--- src/rtl/fifo_rd_streamer.sv ---
// fifo_rd_streamer: drains a sync FIFO into a valid/ready stream via a 2-entry skid buffer; FIFO_RD_STATS_EN adds xfer_count
module fifo_rd_streamer #(
  parameter int DATA_WIDTH = 8,
  parameter int CNT_WIDTH  = 16
) (
  input  logic                  clk,
  input  logic                  rst,
  input  logic                  enable,
  input  logic                  fifo_empty,
  input  logic [DATA_WIDTH-1:0] fifo_dout,
  output logic                  fifo_rd_en,
  output logic                  m_valid,
  input  logic                  m_ready,
  output logic [DATA_WIDTH-1:0] m_data,
  output logic                  busy
`ifdef FIFO_RD_STATS_EN
  ,
  output logic [CNT_WIDTH-1:0]  xfer_count
`endif
);
  logic [1:0] occ_q, occ_d;
  logic [2:0] need;
  logic inflight_q, inflight_d, wr_ptr_q, wr_ptr_d, rd_ptr_q, rd_ptr_d, pop;
  logic [DATA_WIDTH-1:0] buf_q [2];
  logic [DATA_WIDTH-1:0] buf_d [2];
  assign m_valid = occ_q != 2'd0;
  assign m_data  = buf_q[rd_ptr_q];
  assign busy    = inflight_q || m_valid;
  always_comb begin
    pop = m_valid && m_ready;
    need = {1'b0, occ_q} + {2'b0, inflight_q} - {2'b0, pop};
    fifo_rd_en = !rst && enable && !fifo_empty && (need < 3'd2);
    occ_d = need[1:0];
    inflight_d = fifo_rd_en;
    wr_ptr_d = wr_ptr_q ^ inflight_q;
    rd_ptr_d = rd_ptr_q ^ pop;
    buf_d = buf_q;
    if (inflight_q) buf_d[wr_ptr_q] = fifo_dout;
  end
  always_ff @(posedge clk or posedge rst) begin
    if (rst) begin
      occ_q      <= '0;
      inflight_q <= 1'b0;
      wr_ptr_q   <= 1'b0;
      rd_ptr_q   <= 1'b0;
      buf_q      <= '{default: '0};
    end else begin
      occ_q      <= occ_d;
      inflight_q <= inflight_d;
      wr_ptr_q   <= wr_ptr_d;
      rd_ptr_q   <= rd_ptr_d;
      buf_q      <= buf_d;
    end
  end
`ifdef FIFO_RD_STATS_EN
  logic [CNT_WIDTH-1:0] xfer_q, xfer_d;
  assign xfer_count = xfer_q;
  always_comb xfer_d = pop ? xfer_q + CNT_WIDTH'(1) : xfer_q;
  always_ff @(posedge clk or posedge rst) begin
    if (rst) xfer_q <= '0;
    else xfer_q <= xfer_d;
  end
`endif
endmodule

--- config.mk ---
export PLATFORM = asap7
export DESIGN_NAME = fifo_rd_streamer
export DESIGN_NICKNAME = d
export VERILOG_FILES = /design/src/rtl/fifo_rd_streamer.sv
export SDC_FILE = /design/constraint.sdc
export NUM_CORES = 1
export LEC_CHECK = 0
export CORE_AREA = 1 1 6.3 7.5
export CORNER = BC
export CTS_CLUSTER_DIAMETER = 10
export DETAILED_ROUTE_END_ITERATION = 8
export DIE_AREA = 0 0 7.3 8.5
export DONT_BUFFER_PORTS = 1
export HOLD_SLACK_MARGIN = 15.0
export PLACE_DENSITY = 0.76
export SYNTH_ARGS = -nofsm -noshare
export SYNTH_HDL_FRONTEND = slang
export SYNTH_SLANG_ARGS = --single-unit
--- constraint.sdc ---
# times in ps, capacitances in fF
create_clock -name clk -period 244 [get_ports clk]
set_clock_uncertainty 5 [all_clocks]
set_input_delay 12.2 -clock clk [delete_from_list [all_inputs] [get_ports clk]]
set_output_delay 12.2 -clock clk [all_outputs]
set_load 0.5 [all_outputs]
--- asap7_excerpts/config.mk ---
# From asap7/config.mk (excerpt)
# A value set with ?= is a default, which the design's own settings replace.
export DONT_USE_CELLS          = *x1p*_ASAP7* *xp*_ASAP7*
export DONT_USE_CELLS          += SDF* ICG*
export PLACE_DENSITY ?= 0.60
export MIN_ROUTING_LAYER       ?= M2
export MIN_CLK_ROUTING_LAYER   ?= M4
export MAX_ROUTING_LAYER       ?= M7
--- asap7_excerpts/tech.lef ---
# From asap7/lef/asap7_tech_1x_201209.lef (excerpt)
LAYER M2
  TYPE ROUTING ;
  DIRECTION HORIZONTAL ;
  WIDTH 0.018 ;
  PITCH 0.045 0.036 ;
END M2
LAYER M3
  TYPE ROUTING ;
  DIRECTION VERTICAL ;
  PITCH 0.036 ;
  WIDTH 0.018 ;
END M3
LAYER M4
  TYPE ROUTING ;
  DIRECTION HORIZONTAL ;
  PITCH 0.048 ;
  WIDTH 0.024 ;
END M4
LAYER M5
  TYPE ROUTING ;
  DIRECTION VERTICAL ;
  PITCH 0.048 ;
  WIDTH 0.024 ;
END M5
LAYER M6
  TYPE ROUTING ;
  DIRECTION HORIZONTAL ;
  PITCH 0.064 ;
  WIDTH 0.032 ;
END M6
LAYER M7
  TYPE ROUTING ;
  DIRECTION VERTICAL ;
  PITCH 0.064 ;
  WIDTH 0.032 ;
  TYPE ROUTING ;
  DIRECTION VERTICAL ;
END M7
# From asap7/lef/asap7sc7p5t_28_R_1x_220121a.lef (excerpt)
SITE asap7sc7p5t
  CLASS CORE ;
  SIZE 0.054 BY 0.270 ;
END asap7sc7p5t
--- asap7_excerpts/setRC.tcl ---
# From asap7/setRC.tcl (excerpt)
# kohm/um and fF/um, for estimates until the routed wires are extracted.
set_layer_rc -layer M2 -resistance 4.62311E-02 -capacitance 1.84542E-01
set_layer_rc -layer M3 -resistance 3.63251E-02 -capacitance 1.53955E-01
set_layer_rc -layer M4 -resistance 2.03083E-02 -capacitance 1.89434E-01
set_layer_rc -layer M5 -resistance 1.93005E-02 -capacitance 1.71593E-01
set_layer_rc -layer M6 -resistance 1.18619E-02 -capacitance 1.76146E-01
set_layer_rc -layer M7 -resistance 1.25311E-02 -capacitance 1.47030E-01
set_wire_rc -signal -resistance 3.23151E-02 -capacitance 1.73323E-01
set_wire_rc -clock -resistance 5.13971E-02 -capacitance 1.44549E-01
--- asap7_excerpts/cells.lib ---
/* An excerpt, not the whole library; the values are those that the flow read. Cells: for some kinds
   of gate, the type with the most instances after synthesis of run 1. Some cells of the worst setup
   path after layout of run 1 are included. Some of that path's arcs have their delay table, with
   only the index points near the path's slews and loads. Where several tables fit an arc's edges,
   the slowest sets its delay; tables that set no delay on this path are left out. Units and nominal
   conditions, the same in each file, are given once. Other cells, attributes and tables are
   omitted. */
/* asap7/lib/NLDM/asap7sc7p5t_INVBUF_RVT_FF_nldm_220122.lib.gz */
library (asap7sc7p5t_INVBUF_RVT_FF_nldm_211120) {
  delay_model : table_lookup;
  capacitive_load_unit (1,ff);
  leakage_power_unit : "1pW";
  time_unit : "1ps";
  voltage_unit : "1V";
  nom_temperature : 0;
  nom_voltage : 0.77;
  operating_conditions (PVT_0P77V_0C) {
    process : 1;
    temperature : 0;
    voltage : 0.77;
  }
  lu_table_template (delay_template_7x7_x1) {
    variable_1 : input_net_transition;
    variable_2 : total_output_net_capacitance;
  }
  cell (BUFx2_ASAP7_75t_R) {
    area : 0.0729;
    pin (Y) {
      direction : output;
      function : "A";
      timing () {
        related_pin : "A";
        timing_sense : positive_unate;
        timing_type : combinational;
        cell_rise (delay_template_7x7_x1) {
          index_1 ("5, 10, 20");
          index_2 ("1.44, 2.88");
          values ( \
            "12.833, 15.1458", \
            "14.375, 16.6819", \
            "17.1077, 19.4002" \
          );
        }
      }
    }
    pin (A) {
      direction : input;
      capacitance : 0.577042;
    }
  }
  cell (INVx1_ASAP7_75t_R) {
    area : 0.04374;
    leakage_power () {
      value : 32.6162;
    }
    pin (Y) {
      direction : output;
      function : "!A";
    }
    pin (A) {
      direction : input;
      capacitance : 0.683716;
    }
  }
}
/* asap7/lib/NLDM/asap7sc7p5t_OA_RVT_FF_nldm_211120.lib.gz */
library (asap7sc7p5t_OA_RVT_FF_nldm_211120) {
  lu_table_template (delay_template_7x7_x1) {
    variable_1 : input_net_transition;
    variable_2 : total_output_net_capacitance;
  }
  cell (OA21x2_ASAP7_75t_R) {
    area : 0.10206;
    leakage_power () {
      value : 118.393;
    }
    pin (Y) {
      direction : output;
      function : "(A1 * B) + (A2 * B)";
      timing () {
        related_pin : "B";
        timing_sense : positive_unate;
        timing_type : combinational;
        when : "(A1 * !A2)";
        cell_rise (delay_template_7x7_x1) {
          index_1 ("5, 10, 20");
          index_2 ("1.44, 2.88, 5.76");
          values ( \
            "16.2206, 18.7715, 23.1502", \
            "17.1387, 19.688, 24.067", \
            "18.9316, 21.4773, 25.8598" \
          );
        }
      }
    }
    pin (A1) {
      direction : input;
      capacitance : 0.618357;
    }
    pin (A2) {
      direction : input;
      capacitance : 0.64849;
    }
    pin (B) {
      direction : input;
      capacitance : 0.636321;
    }
  }
}
/* asap7/lib/NLDM/asap7sc7p5t_SIMPLE_RVT_FF_nldm_211120.lib.gz */
library (asap7sc7p5t_SIMPLE_RVT_FF_nldm_250407) {
  lu_table_template (delay_template_7x7) {
    variable_1 : input_net_transition;
    variable_2 : total_output_net_capacitance;
  }
  cell (NAND2x1_ASAP7_75t_R) {
    area : 0.08748;
    pin (Y) {
      direction : output;
      function : "(!A) + (!B)";
      timing () {
        related_pin : "B";
        timing_sense : negative_unate;
        timing_type : combinational;
        cell_rise (delay_template_7x7) {
          index_1 ("20, 40, 80");
          index_2 ("0.72, 1.44, 2.88");
          values ( \
            "10.0462, 12.84, 17.2648", \
            "13.3297, 16.99, 22.7989", \
            "18.2496, 23.0692, 30.6842" \
          );
        }
      }
    }
    pin (A) {
      direction : input;
      capacitance : 1.07898;
    }
    pin (B) {
      direction : input;
      capacitance : 1.08055;
    }
  }
  cell (OR2x2_ASAP7_75t_R) {
    area : 0.08748;
    pin (Y) {
      direction : output;
      function : "(A) + (B)";
      timing () {
        related_pin : "B";
        timing_sense : positive_unate;
        timing_type : combinational;
        cell_fall (delay_template_7x7) {
          index_1 ("40, 80");
          index_2 ("11.52, 23.04, 46.08");
          values ( \
            "39.4018, 53.0628, 79.912", \
            "46.0449, 59.873, 86.7579" \
          );
        }
      }
    }
    pin (A) {
      direction : input;
      capacitance : 0.574119;
    }
    pin (B) {
      direction : input;
      capacitance : 0.572042;
    }
  }
}
/* asap7/lib/NLDM/asap7sc7p5t_SEQ_RVT_FF_nldm_220123.lib */
library (asap7sc7p5t_SEQ_RVT_FF_nldm_220123) {
  lu_table_template (delay_template_7x7) {
    variable_1 : input_net_transition;
    variable_2 : total_output_net_capacitance;
  }
  cell (DFFASRHQNx1_ASAP7_75t_R) {
    area : 0.37908;
    leakage_power () {
      value : 190.671;
    }
    pin (QN) {
      direction : output;
      function : "IQN";
      timing () {
        related_pin : "CLK";
        timing_sense : non_unate;
        timing_type : rising_edge;
        cell_fall (delay_template_7x7) {
          index_1 ("10, 20, 40");
          index_2 ("2.88, 5.76, 11.52");
          values ( \
            "48.2945, 57.9249, 73.4601", \
            "51.0991, 60.73, 76.2625", \
            "55.2367, 64.8754, 80.4174" \
          );
        }
      }
    }
    pin (CLK) {
      direction : input;
      capacitance : 0.503152;
    }
    pin (D) {
      direction : input;
      capacitance : 0.623429;
    }
    pin (RESETN) {
      direction : input;
      capacitance : 0.802909;
    }
    pin (SETN) {
      direction : input;
      capacitance : 1.16446;
    }
    ff (IQN,IQNN) {
      clear : "!SETN";
      clocked_on : "CLK";
      next_state : "!D";
      preset : "!RESETN";
    }
  }
}
# Use of the excerpt's cells after synthesis of run 1
# synth_cell_usage
lib_cell,count,total_area_um2
OA21x2,25,2.552
DFFASRHQNx1,21,7.961
INVx1,21,0.919
NAND2x1,18,1.575
OR2x2,2,0.175
BUFx2,1,0.073
types not in the excerpt (12),25,2.654
all cells,113,15.907

# Slew, load and delay along the final worst setup path of run 1
# Extracted parasitics: loads include the wires, and delays are computed at the effective capacitance, not at the whole load.
# layout_launch
path_type,register -> register
launch_clock_arrival_ps,34.1
# layout_arcs
lib_cell,arc,edge_in_out,input_wire_delay_ps,input_slew_ps,fanout,load_cap_fF,cell_delay_ps,out_arrival_ps
DFFASRHQNx1,CLK -> QN,rise -> fall,0.0,25.6,14,11.06,75.5,109.6
OR2x2,B -> Y,fall -> fall,1.2,68.7,16,15.41,47.4,158.2
NAND2x1,B -> Y,fall -> rise,2.6,47.1,1,0.71,14.2,174.9
OA21x2,B -> Y,rise -> rise,0.1,15.4,1,0.85,17.0,192.0
BUFx2,A -> Y,rise -> rise,0.1,8.0,1,0.88,12.8,205.0
# layout_capture
arrival_ps,205.0
t_required_ps,262.1
setup_slack_ps,57.1

==> flow_metrics.py, run 1 <==
metrics = {
    "detailed_routing": {
        "drc_errors": 0,
        "viasPerCell": 5.10,
        "post_drt_wl_per_cell_um": 1.27,
        "dr.pass1.iters": 4,
        "drtAntennaViolNets": 0,
        "via_count": 1132,
        "wl_um": 282,
        "first_iter_violations": 19,
    },
    "floorplan": {
        "die_y_um": 8.50,
        "ios": 24,
        "die_w_um": 7.30,
        "row_count": 23,
        "initial_core_util_pct": 48.9,
        "dieArea_um2": 62.1,
        "core_um2": 32.5,
    },
    "worst_setup_path": {
        "ff2ff_path_depth": 4,
        "crit_slowest_cell": "DFFASRHQNx1",
        "reg2reg_setup_slack_ps": 57,
        "worst_setup_path_end_kind": "register",
        "worstReg2RegEnd": "buf_q[3]",
        "required_ps": 262,
        "critPathArrivalTime_ps": 205,
        "critPathBufInv": 1,
        "cp.depth": 4,
        "reg2reg_from": "inflight_q",
        "path_class": "reg2reg",
        "crit_path_start_kind": "register",
        "path_delay_family": "flip-flops",
        "cp_max_fo": 16,
        "crit_chain": "OR2x2, NAND2x1, OA21x2, BUFx2",
        "max_stage_delay_ps": 76,
        "worstSetupStartpoint": "inflight_q",
    },
    "power_and_ir_drop": {
        "clkPwrFrac_pct": 14.0,
        "combPwrFrac_pct": 40.2,
        "ir_worst_vdd_mv": 15.4,
        "swShare_pct": 31.6,
        "powerDensity_nw_per_um2": 28700,
        "power.share.sequential_pct": 45.7,
        "internal_power_mw": 0.414,
        "p_switching_mw": 0.191,
        "cellLeakagePower_nw": 10.2,
    },
    "timing": {
        "max_freq_mhz": 5350,
        "finalHoldViolCount": 0,
        "period_share_pct": 76.6,
        "tns_ps": 0,
        "rsz0062_at_grt": "false",
        "worstMarginPinSlew_ps": 129,
        "final.min_clock_period_ps": 187,
        "drv_slew": 0,
        "slew_headroom_pct": 59.8,
        "setup_violations": 0,
    },
    "placed_design": {
        "place.gp.congestion": 0.491,
        "dp_cells": 174,
        "hpwl_um": 193,
        "port_buffers": 0,
    },
    "grt": {
        "grt_use_total_pct": 6.13,
        "grt_pass1_wl_um": 478,
        "grt_overflow": 0,
        "grt_max_degree": 22,
        "grt_pass1_vias": 1143,
    },
    "clocking": {
        "postCtsSetupRepairBufs": 0,
        "clk_pin_slew_ps": 27,
        "cts_tree": "done",
        "cts_hold_buf": 44,
        "numCtsBuffers": 3,
        "cts.sinks": 21,
        "cts-root-buf": "BUFx2",
        "clock_path_buffers": 2,
        "cts_max_level": 1,
        "postCtsResizedCells": 0,
        "clk_latency_ps": 34,
    },
    "yosys": {
        "ys_warn_count": 1,
        "netlist-cell-type-count": 18,
        "syn_avg_cell_area_um2": 0.141,
        "ys_ff_latch": 21,
        "netlist_area_um2": 15.9,
        "synthCells": 113,
        "ys_seq_area_share_pct": 50.0,
    },
    "layout": {
        "drive_above_1_share_pct": 46.0,
        "stdcell_count": 222,
        "synthToLayoutAreaGrowth_pct": 32.8,
        "final_net_count": 190,
        "diodes": 0,
    },
    "status": {
        "status": "completed",
    },
    "hold_path": {
        "min_from": "fifo_dout[2]",
        "min_to": "buf_q[2]",
        "hold_depth": 5,
        "hold_path_class": "in2reg",
    },
    "run": {
        "drv_cap": 0,
    },
}
power groups by stage:
stage               clock network, mW  logic, mW  registers, mW
finish                         0.0849      0.244          0.277
global route                   0.0887      0.256          0.281
CTS                            0.0856      0.243          0.277
detailed placement                  0      0.198          0.281
global placement                    0      0.196          0.279
floorplan                           0      0.215          0.255
through the flow:
step                      power, mW  utilization, %  worst slack [ps]  area [um^2]  hold WS, ps
after floorplan               0.470               -               103         16.8         12.1
after global placement        0.476            53.7              76.2         17.5         12.3
after detailed placement      0.479            53.7              75.3         17.5         12.4
after CTS                     0.606            64.9              58.1         21.1         20.1
after global routing          0.626            64.9              51.2         21.1         20.2
final                         0.605            64.9              57.1         21.1         21.0
placed cells by master, fill, tap and decap left out:
master	synthesis	layout
AOI22x1	1	1
NAND2x1	18	18
BUFx2	1	47
INVx1	21	21
OA21x2	25	25
XNOR2x2	2	2
AO21x1	1	1
OR3x1	10	10
AND2x2	3	3
BUFx12	0	1
TIEHIx1	1	21
DFFASRHQNx1	21	21
XOR2x2	1	1
NOR2x1	1	1
AND3x1	1	1
OR2x2	2	2
cells in the mapped netlist:
| master | count | area (um^2) |
|---|---|---|
| OR2x2 | 2 | 0.175 |
| AND3x1 | 1 | 0.0875 |
| OR3x1 | 10 | 0.875 |
| BUFx6f | 1 | 0.146 |
| BUFx2 | 1 | 0.0729 |
| INVx1 | 21 | 0.919 |
| BUFx3 | 2 | 0.175 |
| TIEHIx1 | 1 | 0.0437 |
| XOR2x2 | 1 | 0.160 |
| DFFASRHQNx1 | 21 | 7.96 |
| OA21x2 | 25 | 2.55 |
| AND2x2 | 3 | 0.262 |
| XNOR2x2 | 2 | 0.321 |
| NAND2x1 | 18 | 1.57 |
| BUFx12f | 1 | 0.262 |
| NOR2x1 | 1 | 0.0875 |
| AOI22x1 | 1 | 0.146 |
| AO21x1 | 1 | 0.0875 |
worst register-to-register path, stage by stage, from the launching register on:
cell	delay, ps
DFFASRHQNx1	76
OR2x2	49
NAND2x1	17
OA21x2	17
BUFx2	13
logic make-up (layout without fill, tap and decap cells):
| kind of cell | count (synthesis) | in the layout | share of synthesized area, % |
|---|---|---|---|
| AO/OA/AOI/OAI | 27 | 27 | 17.5 |
| XOR/XNOR | 3 | 3 | 3.02 |
| buffers and inverters | 26 | 69 | 9.90 |
| flip-flops | 21 | 21 | 50.0 |
| other | 1 | 21 | 0.275 |
| AND/OR/NAND/NOR | 35 | 35 | 19.2 |
sequential cells by signal (all words and copies together), names as in the netlist:
register and flops:
buf_q 16, occ_q 2, inflight_q 1, rd_ptr_q 1, wr_ptr_q 1
how the worst max path moves through the flow:
stage,end
4_1_cts,m_data[3]
6_report,buf_q[3]
2_1_floorplan,buf_q[5]
3_5_place_dp,buf_q[4]
3_3_place_gp,buf_q[7]
5_1_grt,buf_q[7]
layout make-up:
type | count | area (um^2)
fillers | 172 | 11.4
flip-flops and latches | 21 | 7.96
multi-input cells | 65 | 6.33
repair buffers | 44 | 3.21
well taps | 46 | 1.34
inverters | 21 | 0.919
tie cells | 21 | 0.919
clock buffers | 4 | 0.452
layer usage:
layer	vias up	wire length [um]	part of all wire (%)	track usage (%)
M1	455	-	-	-
M2	599	95	34	12.1
M3	62	148	52	13.4
M4	16	25	8.9	2.16
M5	0	12	4.3	2.11
M6	0	0	0	0
M7	-	0	0	0
No activity file was read; power rests on OpenSTA's default activity.
==> run 2: changes to the inputs <==
==> constraint.sdc (replaced) <==
# times in ps, capacitances in fF
create_clock -name clk -period 180 [get_ports clk]
set_clock_uncertainty 5 [all_clocks]
set_input_delay 9 -clock clk [delete_from_list [all_inputs] [get_ports clk]]
set_output_delay 9 -clock clk [all_outputs]
set_load 0.5 [all_outputs]
==> run 2 against run 1 <==
Power increased by 37%; sequential share of layout area decreased by 0.46 points; core utilization increased by 0.81 points; global-route usage about the same; worst setup slack got worse by 39 ps; critical path type is now reg2out; sequential power increased by 26%; worst hold slack got worse by 4.2 ps; critical path depth decreased by 1; via count increased by 2.7%; largest power group is now combinational logic; clock power increased by 38%; non-clock buffer count increased by 3.
==> flow_metrics.py, run 2 (same netlist as run 1, synthesis figures left out) <==
metrics = {
    "clocking": {
        "numCtsBuffers": 3,
        "clk_latency_ps": 35,
        "postCtsResizedCells": 0,
        "clk_pin_slew_ps": 27,
        "cts.sinks": 21,
        "postCtsSetupRepairBufs": 0,
        "cts_max_level": 1,
        "cts_tree": "done",
        "clock_path_buffers": 2,
        "cts-root-buf": "BUFx2",
    },
    "detailed_routing": {
        "drtAntennaViolNets": 0,
        "m3_length_um": 150,
        "wl_m4_um": 25,
        "wl_um": 288,
        "drt-m2-wl_um": 95,
        "dr.max_layer_used": "M5",
        "first_iter_violations": 21,
        "viasPerCell": 5.16,
        "via_count": 1162,
        "drc_errors": 0,
        "post_drt_wl_per_cell_um": 1.28,
        "dr.pass1.iters": 2,
    },
    "grt": {
        "grt_use_total_pct": 6.16,
        "grt_max_degree": 22,
        "grt_pass1_wl_um": 475,
        "grt_pass1_vias": 1155,
        "grt_overflow": 0,
    },
    "worst_setup_path": {
        "worst_setup_path_end_kind": "output pin",
        "reg2reg_from": "occ_q[1]",
        "crit_path_start_kind": "register",
        "path_class": "reg2out",
        "cp_max_fo": 6,
        "critPathBufInv": 0,
        "critPathArrivalTime_ps": 148,
        "ff2ff_path_depth": 5,
        "worstReg2RegEnd": "rd_ptr_q",
        "max_stage_delay_ps": 61,
        "crit_slowest_cell": "DFFASRHQNx1",
        "reg2reg_setup_slack_ps": 22,
        "path_delay_family": "flip-flops",
        "required_ps": 166,
        "crit_chain": "AO21x1, AOI22x1, NOR2x1",
    },
    "hold_path": {
        "hold_depth": 5,
        "min_to": "buf_q[6]",
        "hold_path_class": "in2reg",
        "min_from": "fifo_dout[6]",
    },
    "placed_design": {
        "post-place-ws_ps": 41.4,
        "dp_cells": 177,
        "hpwl_um": 190,
        "port_buffers": 0,
        "place.gp.congestion": 0.487,
    },
    "run": {
        "drv_cap": 0,
    },
    "power_and_ir_drop": {
        "totalPowerFinal_mw": 0.827,
        "powerDensity_nw_per_um2": 38700,
        "ir_worst_vdd_mv": 21.1,
        "cellLeakagePower_nw": 10.5,
    },
    "floorplan": {
        "core_um2": 32.5,
        "initial_core_util_pct": 48.9,
        "die_w_um": 7.30,
        "die_y_um": 8.50,
        "row_count": 23,
        "dieArea_um2": 62.1,
        "ios": 24,
    },
    "timing": {
        "finalHoldViolCount": 0,
        "slew_headroom_pct": 59.5,
        "rsz0062_at_grt": "false",
        "setup_violations": 0,
        "max_freq_mhz": 6180,
        "setup_ws_ps": 18.2,
        "drv_slew": 0,
        "worstMarginPinSlew_ps": 129,
        "tns_ps": 0,
        "period_share_pct": 89.9,
        "final.min_clock_period_ps": 162,
    },
    "layout": {
        "largest_register_ffs": 16,
        "layout_common_cells": "BUFx2, OA21x2, INVx1, DFFASRHQNx1, TIEHIx1",
        "fin_util_pct": 65.8,
        "top_register": "buf_q",
        "reg_top3": "buf_q: 16 flops, occ_q: 2 flops",
        "final_common_cell": "BUFx2",
        "diodes": 0,
        "stdcell_count": 225,
        "final_net_count": 193,
        "drive_above_1_share_pct": 46.9,
        "synthToLayoutAreaGrowth_pct": 34.5,
    },
    "status": {
        "status": "completed",
    },
}
==> run 2: changes by cell type in the layout (fill, tap and decap cells not counted), sizes merged <==
cell	change
BUF	+3
==> run 2: stage by stage <==
stage,hold WS (ps),area [um^2]
finish,16.7,21.4
CTS,15.9,21.4
detailed placement,9.14,17.7
global route,15.2,21.4
global placement,9.05,17.7
floorplan,8.88,16.8
==> run 2: area by class of cell <==
type                            instances  area [um^2]
Clock buffer                            4        0.452
Fill cell                             188         11.1
Inverter                               21        0.919
Multi-Input combinational cell         65         6.33
Sequential cell                        21         7.96
Tap cell                               46         1.34
Tie cell                               21        0.919
Timing Repair Buffer                   47         3.47
==> run 2: repair_timing <==
| action | 4_1_cts | 5_1_grt |
|---|---|---|
| setup endpoints to repair | 0 | 0 |
| hold buffers | 44 | 0 |
| hold endpoints to repair | 41 | 0 |
==> run 2: report_power, final <==
group          switching (mW)  leakage [nW]  internal [mW]
logic                   0.145          7.62          0.218
clock network          0.0565         0.359         0.0603
registers              0.0603          2.52          0.287
==> run 2: how the worst max path moves through the flow <==
stage	startpoint	to	slack (ps)	cells past startpoint
after CTS	occ_q[1]	fifo_rd_en	19	3
after detailed placement	inflight_q	buf_q[2]	41	3
after global routing	occ_q[1]	fifo_rd_en	13	3
after floorplan	inflight_q	buf_q[5]	39	5
final	occ_q[1]	fifo_rd_en	18	3
after global placement	inflight_q	buf_q[7]	44	3
==> run 2: worst reg2reg max path, stage by stage, from the launching register on <==
cell,delay (ps)
DFFASRHQNx1,61
NAND2x1,20
AND2x2,18
BUFx2,13
XNOR2x2,20
BUFx2,12
==> run 2: per-layer routing <==
metal / up-vias / track usage (%)
M1: 461 / -
M3: 76 / 13.4
M2: 609 / 11.4
M4: 16 / 2.29
M6: 0 / 0
M5: 0 / 2.81
M7: - / 0
==> run 3: changes to the inputs <==
--- a/config.mk
+++ b/config.mk
@@ -13,6 +13,7 @@
 export DONT_BUFFER_PORTS = 1
 export HOLD_SLACK_MARGIN = 15.0
 export PLACE_DENSITY = 0.76
+export SETUP_SLACK_MARGIN = 50.0
 export SYNTH_ARGS = -nofsm -noshare
 export SYNTH_HDL_FRONTEND = slang
 export SYNTH_SLANG_ARGS = --single-unit
==> run 3 against run 2 <==
Cell count up 4.4%; core utilization up 5.5 points; fmax up 6.7%; non-clock buffer count up 9; highest routed layer unchanged.
==> flow_metrics.py, run 3 (same netlist as run 1, synthesis figures left out) <==
metrics = {
    "status": {
        "status": "completed",
    },
    "placed_design": {
        "place.gp.congestion": 0.520,
        "post-place-ws_ps": 34.1,
        "port_buffers": 0,
        "hpwl_um": 209,
        "postPlaceCellArea_um2": 17.6,
    },
    "power_and_ir_drop": {
        "power.share.sequential_pct": 42.1,
        "ir_worst_vdd_mv": 20.7,
        "clkPwrFrac_pct": 13.4,
        "combPwrFrac_pct": 44.5,
        "internal_power_mw": 0.582,
        "swShare_pct": 32.6,
        "p_switching_mw": 0.281,
        "cellLeakagePower_nw": 12.7,
        "powerDensity_nw_per_um2": 37300,
    },
    "worst_setup_path": {
        "worst_setup_path_end_kind": "output pin",
        "crit_slowest_cell": "DFFASRHQNx1",
        "path_class": "reg2out",
        "crit_path_start_kind": "register",
        "reg2reg_setup_slack_ps": 37,
        "max_stage_delay_ps": 50,
        "critPathArrivalTime_ps": 138,
        "worstReg2RegEnd": "rd_ptr_q",
        "crit_chain": "BUFx6f, NAND2x1, OA21x2",
        "reg2reg_from": "occ_q[1]",
        "required_ps": 166,
        "ff2ff_path_depth": 5,
        "cp_max_fo": 12,
    },
    "timing": {
        "drv_slew": 0,
        "final.min_clock_period_ps": 152,
        "setup_violations": 0,
        "tns_ps": 0,
        "rsz0062_at_grt": "true",
        "period_share_pct": 84.3,
        "max_freq_mhz": 6590,
        "setup_ws_ps": 28.3,
        "slew_headroom_pct": 59.6,
        "finalHoldViolCount": 0,
        "worstMarginPinSlew_ps": 129,
    },
    "floorplan": {
        "ios": 24,
        "initial_core_util_pct": 48.9,
        "core_um2": 32.5,
        "die_w_um": 7.30,
        "die_y_um": 8.50,
        "row_count": 23,
        "dieArea_um2": 62.1,
    },
    "layout": {
        "synthToLayoutAreaGrowth_pct": 45.6,
        "fillers": 157,
        "layout_common_cells": "BUFx2, OA21x2, DFFASRHQNx1, TIEHIx1, INVx1",
        "fin_area_um2": 23.2,
        "fin_util_pct": 71.2,
        "final_common_cell": "BUFx2",
        "drive_above_1_share_pct": 55.6,
        "reg_top3": "buf_q: 16 flops, occ_q: 2 flops",
        "largest_register_ffs": 16,
        "diodes": 0,
        "top_register": "buf_q",
        "final_net_count": 203,
    },
    "clocking": {
        "clock_path_buffers": 2,
        "numCtsBuffers": 3,
        "clk_latency_ps": 36,
        "cts_max_level": 1,
        "cts_tree": "done",
        "cts-root-buf": "BUFx2",
        "cts.sinks": 21,
        "clk_pin_slew_ps": 28,
    },
    "detailed_routing": {
        "via_count": 1252,
        "drc_errors": 0,
        "viasPerCell": 5.33,
        "post_drt_wl_per_cell_um": 1.41,
        "wl_um": 331,
        "drtAntennaViolNets": 0,
        "dr.pass1.iters": 3,
        "first_iter_violations": 32,
    },
    "grt": {
        "grt_max_degree": 22,
        "grt_use_total_pct": 7.08,
        "grt_overflow": 0,
        "grt_pass1_vias": 1284,
        "grt_pass1_wl_um": 546,
    },
    "hold_path": {
        "hold_depth": 5,
        "hold_path_class": "in2reg",
        "min_from": "m_ready",
        "min_to": "occ_q[0]",
    },
    "run": {
        "drv_cap": 0,
    },
}
-- run 3: per-stage QoR --
stage / hold WS, ps / cells / power [mW]
floorplan: 8.88 / 133 / 0.637
global placement: 9.09 / 176 / 0.649
detailed placement: 9.21 / 176 / 0.656
CTS: 15.0 / 234 / 0.839
global route: 15.1 / 235 / 0.890
finish: 16.1 / 235 / 0.863
-- run 3: worst max-delay path by stage --
stage	start	endpoint	slack [ps]	cells past startpoint
floorplan	inflight_q	buf_q[5]	40	5
global placement	inflight_q	buf_q[3]	38	3
detailed placement	inflight_q	buf_q[4]	34	3
CTS	rd_ptr_q	m_data[5]	32	3
global route	rd_ptr_q	m_data[5]	26	3
finish	rd_ptr_q	m_data[5]	28	3
-- run 3: critical path, delay by kind of cell, from the launching register on --
kind                   cells  cell delay (ps)
AO/OA/AOI/OAI              1               16
buffers and inverters      1               20
flip-flops                 1               50
AND/OR/NAND/NOR            1               12
-- run 3: power groups by stage --
stage / clock network (mW) / registers [mW] / logic (mW)
2_1_floorplan: 0 / 0.346 / 0.291
3_3_place_gp: 0 / 0.361 / 0.289
3_5_place_dp: 0 / 0.362 / 0.294
4_1_cts: 0.116 / 0.355 / 0.368
5_1_grt: 0.120 / 0.369 / 0.402
6_report: 0.116 / 0.364 / 0.384
-- run 3: layer usage --
metal | vias to the layer above | track usage (%) | wire length, um | part of all wire (%)
M1 | 482 | - | - | -
M2 | 694 | 13.0 | 104 | 31
M3 | 63 | 16.1 | 189 | 57
M4 | 13 | 2.50 | 26 | 7.9
M5 | 0 | 2.60 | 10 | 3.0
M6 | 0 | 0 | 0 | 0
M7 | - | 0 | 0 | 0
-- run 3: area by class of cell --
| cell class | count | area [um^2] | area share (%) |
|---|---|---|---|
| Timing Repair Buffer | 56 | 4.39 | 18.9 |
| Clock buffer | 4 | 0.452 | 1.95 |
| Inverter | 21 | 0.962 | 4.15 |
| Tie cell | 21 | 0.919 | 3.96 |
| Multi-Input combinational cell | 66 | 7.14 | 30.8 |
| Tap cell | 46 | 1.34 | 5.79 |
| Sequential cell | 21 | 7.96 | 34.4 |
-- run 3: what timing repair did --
action                                  CTS  global route
cloned                                    1             0
pin swaps                                 7             2
setup buffers                            10             1
resized for setup                        12             6
hold buffers                             43             0
endpoints found under the setup margin   29            28
hold endpoints to repair                 41             0
